## config.mk

```make
export PLATFORM = ihp-sg13g2
export DESIGN_NAME = dmem_lsu_master
export DESIGN_NICKNAME = d
export VERILOG_FILES = /design/src/rtl/lsu_pkg.sv /design/src/rtl/lsu_align.sv /design/src/rtl/dmem_lsu_master.sv
export SDC_FILE = /design/constraint.sdc
export NUM_CORES = 1
export LEC_CHECK = 0
export BUFFER_PORTS_ARGS = -buffer_cell sg13g2_buf_2
export CORE_MARGIN = 20
export CORE_UTILIZATION = 59
export DETAILED_ROUTE_END_ITERATION = 10
export PLACE_DENSITY_LB_ADDON = 0.08
export SYNTH_ARGS = -nofsm -noshare
export SYNTH_HDL_FRONTEND = slang
export SYNTH_SLANG_ARGS = --single-unit
```

## constraint.sdc

```tcl
create_clock -name clk -period 5.5 [get_ports clk]
set_input_delay 0.275 -clock clk [delete_from_list [all_inputs] [get_ports clk]]
set_output_delay 0.275 -clock clk [all_outputs]
set_load 0.005 [all_outputs]
```

## src/rtl/lsu_pkg.sv

```systemverilog
// Shared encodings and helpers for the dmem load/store master.
package lsu_pkg;

  localparam logic [1:0] SZ_B = 2'd0;
  localparam logic [1:0] SZ_H = 2'd1;
  localparam logic [1:0] SZ_W = 2'd2;
  localparam logic [1:0] SZ_D = 2'd3;

  typedef enum logic [1:0] {
    ST_IDLE  = 2'd0,
    ST_BEAT0 = 2'd1,
    ST_BEAT1 = 2'd2,
    ST_RESP  = 2'd3
  } lsu_state_e;

  // Access width in bytes for a size code.
  function automatic logic [3:0] size_bytes(input logic [1:0] size);
    return 4'd1 << size;
  endfunction

  // Byte enables across two consecutive doublewords: [7:0] first beat, [15:8] second beat.
  function automatic logic [15:0] byte_mask(input logic [1:0] size, input logic [2:0] off);
    logic [15:0] ones;
    case (size)
      SZ_B:    ones = 16'h0001;
      SZ_H:    ones = 16'h0003;
      SZ_W:    ones = 16'h000F;
      SZ_D:    ones = 16'h00FF;
      default: ones = 16'h0000;
    endcase
    return ones << off;
  endfunction

endpackage

```

## src/rtl/lsu_align.sv

```systemverilog
// Lane steering for stores and extract/extend for loads; purely combinational.
module lsu_align
  import lsu_pkg::*;
(
  input  logic [1:0]  size,
  input  logic [2:0]  off,
  input  logic        is_signed,
  input  logic        beat_hi,
  input  logic [63:0] wdata,
  input  logic [63:0] rdata_lo,
  input  logic [63:0] rdata_hi,
  output logic [63:0] lane_wdata,
  output logic [63:0] lane_wmask,
  output logic [63:0] load_data
);

  logic [127:0] wide_wdata_s;
  logic [15:0]  bmask_s;
  logic [7:0]   lane_be_s;
  logic [63:0]  raw_s;

  // Shift store data and byte enables into the lanes of the current beat.
  always_comb begin
    wide_wdata_s = {64'h0, wdata} << {off, 3'b000};
    bmask_s      = byte_mask(size, off);
    if (beat_hi) begin
      lane_wdata = wide_wdata_s[127:64];
      lane_be_s  = bmask_s[15:8];
    end else begin
      lane_wdata = wide_wdata_s[63:0];
      lane_be_s  = bmask_s[7:0];
    end
    for (int i = 0; i < 8; i++) begin
      lane_wmask[8*i +: 8] = {8{lane_be_s[i]}};
    end
  end

  // Pull the addressed bytes out of the two doublewords and extend to 64 bits.
  always_comb begin
    raw_s = 64'({rdata_hi, rdata_lo} >> {off, 3'b000});
    case (size)
      SZ_B:    load_data = {{56{is_signed & raw_s[7]}},  raw_s[7:0]};
      SZ_H:    load_data = {{48{is_signed & raw_s[15]}}, raw_s[15:0]};
      SZ_W:    load_data = {{32{is_signed & raw_s[31]}}, raw_s[31:0]};
      SZ_D:    load_data = raw_s;
      default: load_data = 64'h0;
    endcase
  end

endmodule

```

## src/rtl/dmem_lsu_master.sv

```systemverilog
// Single-outstanding load/store master issuing doubleword-aligned beats to dmem.
module dmem_lsu_master
  import lsu_pkg::*;
#(
  parameter logic [63:0] MEM_BASE = 64'h0000_0000_8000_0000,
  parameter logic [63:0] MEM_SIZE = 64'h0000_0000_0800_0000,
  parameter bit          SPLIT_EN = 1'b1
) (
  input  logic        clk,
  input  logic        reset,
  input  logic        req_valid,
  output logic        req_ready,
  input  logic        req_wen,
  input  logic [1:0]  req_size,
  input  logic        req_signed,
  input  logic [63:0] req_addr,
  input  logic [63:0] req_wdata,
  output logic        resp_valid,
  input  logic        resp_ready,
  output logic [63:0] resp_rdata,
  output logic        resp_err,
  output logic        dmem_en,
  output logic [63:0] dmem_addr,
  input  logic [63:0] dmem_rdata,
  output logic [63:0] dmem_wdata,
  output logic [63:0] dmem_wmask,
  output logic        dmem_wen
);

  lsu_state_e  state_r;
  logic [63:0] addr_r, wdata_r, lo_r, resp_rdata_r;
  logic [1:0]  size_r;
  logic        signed_r, wen_r, cross_r;
  logic        req_ready_r, resp_valid_r, resp_err_r;

  logic [3:0]  req_nbytes_s;
  logic [64:0] req_end_s, win_end_s;
  logic        req_cross_s, req_err_s;
  logic        beat_s, beat_hi_s;
  logic [63:0] rd_lo_s, rd_hi_s, lane_wdata_s, lane_wmask_s, load_data_s;

  // Classify the offered request; the end address is 65 bits so a wrap past 2^64 is caught.
  always_comb begin
    req_nbytes_s = size_bytes(req_size);
    req_end_s    = {1'b0, req_addr} + {61'h0, req_nbytes_s} - 65'd1;
    win_end_s    = {1'b0, MEM_BASE} + {1'b0, MEM_SIZE};
    req_cross_s  = ({1'b0, req_addr[2:0]} + req_nbytes_s) > 4'd8;
    req_err_s    = (req_addr < MEM_BASE) | (req_end_s >= win_end_s) | (req_cross_s & ~SPLIT_EN);
  end

  // Select which read doubleword is live this cycle; the second beat pairs with the captured first.
  always_comb begin
    beat_s    = (state_r == ST_BEAT0) || (state_r == ST_BEAT1);
    beat_hi_s = (state_r == ST_BEAT1);
    if (beat_hi_s) begin
      rd_lo_s = lo_r;
      rd_hi_s = dmem_rdata;
    end else begin
      rd_lo_s = dmem_rdata;
      rd_hi_s = 64'h0;
    end
  end

  lsu_align u_align (
    .size       (size_r),
    .off        (addr_r[2:0]),
    .is_signed  (signed_r),
    .beat_hi    (beat_hi_s),
    .wdata      (wdata_r),
    .rdata_lo   (rd_lo_s),
    .rdata_hi   (rd_hi_s),
    .lane_wdata (lane_wdata_s),
    .lane_wmask (lane_wmask_s),
    .load_data  (load_data_s)
  );

  // Decode the dmem beat from registered state so an async reset silences it immediately.
  always_comb begin
    if (beat_s) begin
      dmem_en    = 1'b1;
      dmem_wen   = wen_r;
      dmem_addr  = {addr_r[63:3] + {60'h0, beat_hi_s}, 3'b000};
      dmem_wdata = wen_r ? lane_wdata_s : 64'h0;
      dmem_wmask = wen_r ? lane_wmask_s : 64'h0;
    end else begin
      dmem_en    = 1'b0;
      dmem_wen   = 1'b0;
      dmem_addr  = 64'h0;
      dmem_wdata = 64'h0;
      dmem_wmask = 64'h0;
    end
  end

  // Request/response sequencing with capture registers and registered handshake outputs.
  always_ff @(posedge clk or posedge reset) begin
    if (reset) begin
      state_r      <= ST_IDLE;
      addr_r       <= 64'h0;
      wdata_r      <= 64'h0;
      lo_r         <= 64'h0;
      size_r       <= 2'd0;
      signed_r     <= 1'b0;
      wen_r        <= 1'b0;
      cross_r      <= 1'b0;
      req_ready_r  <= 1'b1;
      resp_valid_r <= 1'b0;
      resp_err_r   <= 1'b0;
      resp_rdata_r <= 64'h0;
    end else begin
      case (state_r)
        ST_IDLE: begin
          if (req_valid && req_ready_r) begin
            addr_r      <= req_addr;
            wdata_r     <= req_wdata;
            size_r      <= req_size;
            signed_r    <= req_signed;
            wen_r       <= req_wen;
            cross_r     <= req_cross_s;
            req_ready_r <= 1'b0;
            if (req_err_s) begin
              state_r      <= ST_RESP;
              resp_valid_r <= 1'b1;
              resp_err_r   <= 1'b1;
              resp_rdata_r <= 64'h0;
            end else begin
              state_r <= ST_BEAT0;
            end
          end
        end
        ST_BEAT0: begin
          lo_r <= wen_r ? 64'h0 : dmem_rdata;
          if (cross_r) begin
            state_r <= ST_BEAT1;
          end else begin
            state_r      <= ST_RESP;
            resp_valid_r <= 1'b1;
            resp_err_r   <= 1'b0;
            resp_rdata_r <= wen_r ? 64'h0 : load_data_s;
          end
        end
        ST_BEAT1: begin
          state_r      <= ST_RESP;
          resp_valid_r <= 1'b1;
          resp_err_r   <= 1'b0;
          resp_rdata_r <= wen_r ? 64'h0 : load_data_s;
        end
        ST_RESP: begin
          if (resp_ready) begin
            state_r      <= ST_IDLE;
            req_ready_r  <= 1'b1;
            resp_valid_r <= 1'b0;
            resp_err_r   <= 1'b0;
            resp_rdata_r <= 64'h0;
          end
        end
        default: begin
          state_r      <= ST_IDLE;
          req_ready_r  <= 1'b1;
          resp_valid_r <= 1'b0;
          resp_err_r   <= 1'b0;
          resp_rdata_r <= 64'h0;
        end
      endcase
    end
  end

  assign req_ready  = req_ready_r;
  assign resp_valid = resp_valid_r;
  assign resp_err   = resp_err_r;
  assign resp_rdata = resp_rdata_r;

endmodule

```

==> flow_summary.yaml, run 1 <==
clocking:
  htreeDepth: 3
  post-cts-setup-buffer-count: 0
  cts_buffers: 43
  tritoncts_num_sinks: 266
  cts_tree: "built"
  cts.reportedPaths.clkPinSlew_ns: 0.03
  clkLatencyLatePin_ns: 0.32
  cts.repair.resized: 0
  ctsLongestPathBuffers: 3
  cts-root-buf: "buf_8"
  cts-hold-fix-buffers: 0
logic_synthesis:
  post_synthesis_cells: 2944
  netlist.area_leader.share: 0.315
  yosysTopAreaCell: "dfrbpq_1"
  synth_top_flop_cell: "dfrbpq_1"
  yosys.cell_count.top_type: "mux2_1"
  synth.ff_latch_count: 266
  synthTopCellsByCount: "mux2_1 (344), buf_1 (320), nand2_1 (294)"
  synth_area_leaders: "dfrbpq_1 (32%), mux2_1 (15%), o21ai_1 (6.4%), buf_1 (5.6%), nand2_1 (5.2%)"
  cell_area_after_synthesis_um2: 41400
  yosysSeqAreaShare: 0.315
  post_synth_cell_types: 42
  synthesis.area_per_instance_um2: 14.1
  synth.yosys.warnings: 1
setup_path:
  worst_setup_path_end_kind: "flop"
  timing.critical_path.from: "req_size[1]"
  worst-path-buf-inv: 5
  critPathLaunchType: "primary input"
  cp_cell_sequence: "buf_2 -> and2_1 -> a22oi_1 -> nand2_1 -> a221oi_1 -> or2_1 -> a221oi_1 -> nand4_1 -> or4_1 -> nor4_2 -> a221oi_1 -> buf_1 -> buf_1 -> buf_1 -> buf_1 -> o21ai_1"
  crit_fanout: 8
  crit_arrival_ns: 3.48
  library_cell_appearing_most_often_on_the_critical_path: "buf_1"
  critical_path_class: "primary input to flop"
  worstReg2RegEnd: "resp_rdata[0]"
  critical-path-top-delay-family: "compound AO/OA/AOI/OAI gates"
  timing.critical_path.required_ns: 5.70
  setup.worst_path.end: "resp_rdata[0]"
  cpPeakStageDelay_ns: 0.55
  cp.depth: 16
  regToRegSetupSlack_ns: 2.43
  worstRegToRegCells: 16
  critical-path-slowest-cell: "a221oi_1"
  rr_startpoint: "state_r[1]"
final_layout:
  final-instance-count-excl-fill: 3373
  number_of_filler_cells_placed_in_the_layout: 3542
  antenna-diode-count: 0
  post_route_cells_drive_above_1_share: 0.159
  final_nets: 3568
  synthToLayoutAreaGrowth_pct: 11.4
global_routing:
  grt_antenna_before_repair: 0
  gr-total-overflow: 0
  pin_count_of_the_biggest_net_entering_global_routing: 9
  via_count_of_the_first_global_routing_pass: 22600
  grt_pass1_wl_um: 167000
  total_grt_usage: 0.152
die:
  tap-cell-count: 0
  die_height_um: 305
  cell_rows: 69
  core_region_area_um2: 69000
  die_area_um2: 92900
  fp.dieW_um: 305
  initial_core_util: 0.600
  ios: 461
worst_hold_path:
  holdCritPathClass: "primary input to flop"
  hold_path_startpoint: "req_wdata[45]"
routing:
  drt_wl_total_um: 113000
  drc: 0
  vias: 23600
  detailedRoute.firstIterationViolations: 1979
  post_drt_wl_per_cell_um: 33.4
  vias_per_cell: 6.99
  detail-route-antenna-nets: 0
  drt_pre_antenna_iters: 5
power:
  power.density_nw_per_um2: 251
  sequentialPowerShare: 0.373
  comb_power_share: 0.470
  netSwitchingFraction: 0.352
  vdd_ir_drop_max_uv: 5770
  internal_power_uw: 7490
  clock_share_of_power: 0.157
  net-switching-power_uw: 4080
  leakagePower_uw: 1.70
timing:
  timing.final.crit_share: 0.596
  hold_ws_ns: 0.148
  rsz0062_at_grt: "false"
  timing.setup.tns_ns: 0
  skew_ns: 0.0125
  worst-slew-pin-transition_ns: 0.642
  crit_path_time_final_ns: 3.28
  relSlewSlack: 0.744
  pins_over_their_fanout_limit: 0
  setup_viol_count_final: 0
  achievable-frequency_mhz: 305
  final-hold-violation-count: 0
  timing_max_transition_violations_final: 0
placed_design:
  port_buffers: 457
  hpwl_um: 93700
  place_congestion: 0.599
  dp.cells: 3323
status:
  run_status: "complete, no violations"
flow_run:
  max_cap_viols: 0
[worst min-delay path by stage]
stage | to | slack [ns] | depth (start not counted)
4_1_cts | wdata_r[43] | 0.11 | 2
5_1_grt | wdata_r[45] | 0.10 | 2
6_report | wdata_r[45] | 0.15 | 2
2_1_floorplan | lo_r[0] | 0.26 | 2
3_3_place_gp | lo_r[56] | 0.27 | 2
3_5_place_dp | lo_r[57] | 0.28 | 2
[per-layer routing]
layer | vias up | routed length [um] | track usage
Metal4 | 19 | 8420 | 0.00582
Metal2 | 11200 | 55400 | 0.388
Metal5 | - | 152 | 0
Metal3 | 1235 | 48700 | 0.232
Metal1 | 11100 | - | -
[area by class of cell]
cell class / count / area (um^2) / area share
multi-input combinational: 2125 / 23600 / 0.512
sequential: 266 / 13000 / 0.283
timing repair buffer: 803 / 6660 / 0.145
clock buffer: 50 / 2070 / 0.0450
inverter: 126 / 688 / 0.0149
tie: 3 / 21.8 / 0.000473
[kinds of logic (layout without fill, tap and decap cells)]
logic type	after synthesis	in the layout	synth area share
AND/OR/NAND/NOR	1050	1050	0.220
buffers and inverters	552	979	0.114
multiplexers	370	370	0.174
flip-flops	266	266	0.315
other	1	3	0.000175
AO/OA/AOI/OAI	637	637	0.152
XOR/XNOR	68	68	0.0239
[state kept, by name, summed over array words and instances, names as in the netlist]
name / flops
resp_valid: 1
size_r: 2
state_r: 2
signed_r: 1
addr_r: 64
wdata_r: 64
req_ready: 1
wen_r: 1
resp_err: 1
cross_r: 1
lo_r: 64
resp_rdata: 64
[through the flow]
| step | total power [uW] | worst slack, ns | utilization | cell area [um^2] |
|---|---|---|---|---|
| 2_1_floorplan | 8250 | 0.525 | - | 41400 |
| 3_3_place_gp | 9520 | 2.00 | 0.638 | 44000 |
| 3_5_place_dp | 9650 | 1.84 | 0.638 | 44000 |
| 4_1_cts | 11500 | 2.19 | 0.668 | 46100 |
| 5_1_grt | 12200 | 1.86 | 0.668 | 46100 |
| 6_report | 11600 | 2.22 | 0.668 | 46100 |
[cell usage in the layout, fill, tap and decap left out, types with 10 or more instances in the layout]
master    count
buf_2       457
buf_1       346
mux2_1      344
nand2_1     294
o21ai_1     290
nor2_1      269
dfrbpq_1    266
a21oi_1     158
inv_1       125
a22oi_1     125
nand2b_1     79
nand3_1      70
and2_1       68
nor3_1       67
nand4_1      46
buf_16       41
xor2_1       35
a21o_1       33
xnor2_1      33
a221oi_1     29
nor2b_1      27
nor4_1       24
mux4_1       24
and4_1       22
and3_1       20
or2_1        16
or4_1        11
nor4_2       10
[power groups by stage]
stage | combinational [uW] | clock, uW | sequential, uW
final | 5440 | 1810 | 4310
after global routing | 5890 | 1890 | 4390
after CTS | 5360 | 1820 | 4310
after detailed placement | 5320 | 0 | 4330
after global placement | 5220 | 0 | 4300
after floorplan | 4100 | 0 | 4150
Power figures use the tool's default switching activity.
==> run 2: changes to the inputs <==
- clock period: 5.5 -> 3.35 ns (I/O delays scaled with it)
==> run 2 against run 1 <==
First-iteration DRC count increased by 4.9%. Worst hold slack got worse by 0.11 ns. Sequential share of layout area decreased by 0.22 points. Global-route usage about the same. Critical path depth decreased by 5. Final cell count increased by 0.68%. Clock skew decreased by 0.0030 ns.
==> flow_summary.yaml, run 2 (same netlist as run 1, synthesis figures left out) <==
global_routing:
  total_grt_usage: 0.152
  pin_count_of_the_biggest_net_entering_global_routing: 9
  via_count_of_the_first_global_routing_pass: 22500
  grt_antenna_before_repair: 0
  gr-total-overflow: 0
  grt_pass1_wl_um: 166000
timing:
  hold_ws_ns: 0.0359
  timing_max_transition_violations_final: 0
  crit_path_time_final_ns: 3.08
  timing.setup.tns_ns: 0
  timing.final.ws_setup_ns: 0.267
  relSlewSlack: 0.688
  setup_viol_count_final: 0
  achievable-frequency_mhz: 324
  worst-slew-pin-transition_ns: 0.781
  skew_ns: 0.00957
  rsz0062_at_grt: "false"
  timing.final.crit_share: 0.920
  final-hold-violation-count: 0
  pins_over_their_fanout_limit: 0
die:
  cell_rows: 69
  core_region_area_um2: 69000
  die_height_um: 305
  initial_core_util: 0.600
  tap-cell-count: 0
  die_area_um2: 92900
  ios: 461
  fp.dieW_um: 305
power:
  vdd_ir_drop_max_uv: 8690
  leakagePower_uw: 1.69
  power.density_nw_per_um2: 410
clocking:
  tritoncts_num_sinks: 266
  cts_buffers: 43
  ctsLongestPathBuffers: 3
  clkLatencyLatePin_ns: 0.33
  htreeDepth: 3
  cts.reportedPaths.clkPinSlew_ns: 0.02
  cts_tree: "built"
  cts-root-buf: "buf_8"
worst_hold_path:
  holdCritPathClass: "primary input to flop"
setup_path:
  critPathLaunchType: "flop"
  timing.critical_path.required_ns: 3.18
  critical_path_class: "flop to output pin"
  crit_fanout: 6
  worst_setup_path_end_kind: "output pin"
  regToRegSetupSlack_ns: 0.57
  crit_arrival_ns: 2.92
final_layout:
  post_route_cells_drive_above_1_share: 0.160
  final-instance-count-excl-fill: 3396
  antenna-diode-count: 0
  synthToLayoutAreaGrowth_pct: 12.2
  most-common-layout-cells: "buf_2 (460), buf_1 (347), mux2_1 (344)"
  final_nets: 3591
  layout.cells.most_common: "buf_2"
routing:
  vias_per_cell: 6.94
  drc: 0
  detailedRoute.firstIterationViolations: 2076
  drt_wl_total_um: 113000
  metal4_wirelength_um: 8900
  detail-route-antenna-nets: 0
  dr_wl_metal3_um: 49100
  vias: 23600
  drt-metal2-wl_um: 54900
  post_drt_wl_per_cell_um: 33.3
  drt_pre_antenna_iters: 5
placed_design:
  post-place-ws_ns: 0.231
  hpwl_um: 94400
  dp.cells: 3330
  port_buffers: 457
  place_congestion: 0.601
flow_run:
  max_cap_viols: 0
status:
  run_status: "complete, no violations"
run 2: changes by cell type in the layout (fill, tap and decap cells not counted):
cell | previous run | this run
buf_1 | 346 | 347
buf_2 | 457 | 460
buf_4 | 0 | 2
buf_8 | 9 | 11
dlygate4sd3_1 | 0 | 15
inv_1 | 125 | 124
inv_2 | 1 | 2
run 2: worst paths after layout:
path,from,end,depth (start not counted)
max in group asynchronous,reset,resp_rdata[35],6
worst max-delay path,addr_r[4],dmem_addr[63],11
min in group asynchronous,reset,wdata_r[28],3
worst max register to register,state_r[0],resp_rdata[32],14
worst min register to register,lo_r[20],lo_r[20],2
worst min-delay path,req_signed,signed_r,2
run 2: worst max-delay path, stage by stage, from the launching register on:
cell,delay (ns)
dfrbpq_1,0.22
nand3_1,0.20
nor4_2,0.25
nand4_1,0.21
nor2_2,0.21
and3_1,0.27
and4_1,0.28
and3_2,0.23
and4_1,0.26
nand4_1,0.19
o21ai_1,0.15
buf_2,0.12
run 2: layer usage:
metal   share of wire  track usage  vias to the layer above
Metal1              -            -                    11200
Metal2           0.49        0.379                    11100
Metal3           0.43        0.234                     1230
Metal4          0.079       0.0107                       33
Metal5         0.0018            0                        -
run 2: power by group:
part | switching [uW] | internal, uW
sequential | 803 | 6300
clock | 1020 | 1970
combinational | 4870 | 4090
run 2: stage by stage:
| step | util | cell area [um^2] | power [uW] |
|---|---|---|---|
| final | 0.673 | 46400 | 19000 |
| after global routing | 0.673 | 46400 | 20000 |
| after CTS | 0.671 | 46300 | 18900 |
| after detailed placement | 0.639 | 44100 | 15900 |
| after global placement | 0.639 | 44100 | 15700 |
| after floorplan | - | 41400 | 13500 |
run 2: repair_timing:
action                                  CTS  global route
endpoints found under the setup margin    0             4
endpoints found under the hold margin     5            10
gates resized for setup                   0             0
setup buffers                             0             1
hold buffers                              5            10
run 2: cell type report:
cell class | count | area [um^2]
clock buffers | 50 | 2070
fillers | 3513 | 22600
inverters | 126 | 689
multi-input cells | 2125 | 23600
flip-flops and latches | 266 | 13000
tie cells | 3 | 21.8
repair buffers | 826 | 7010
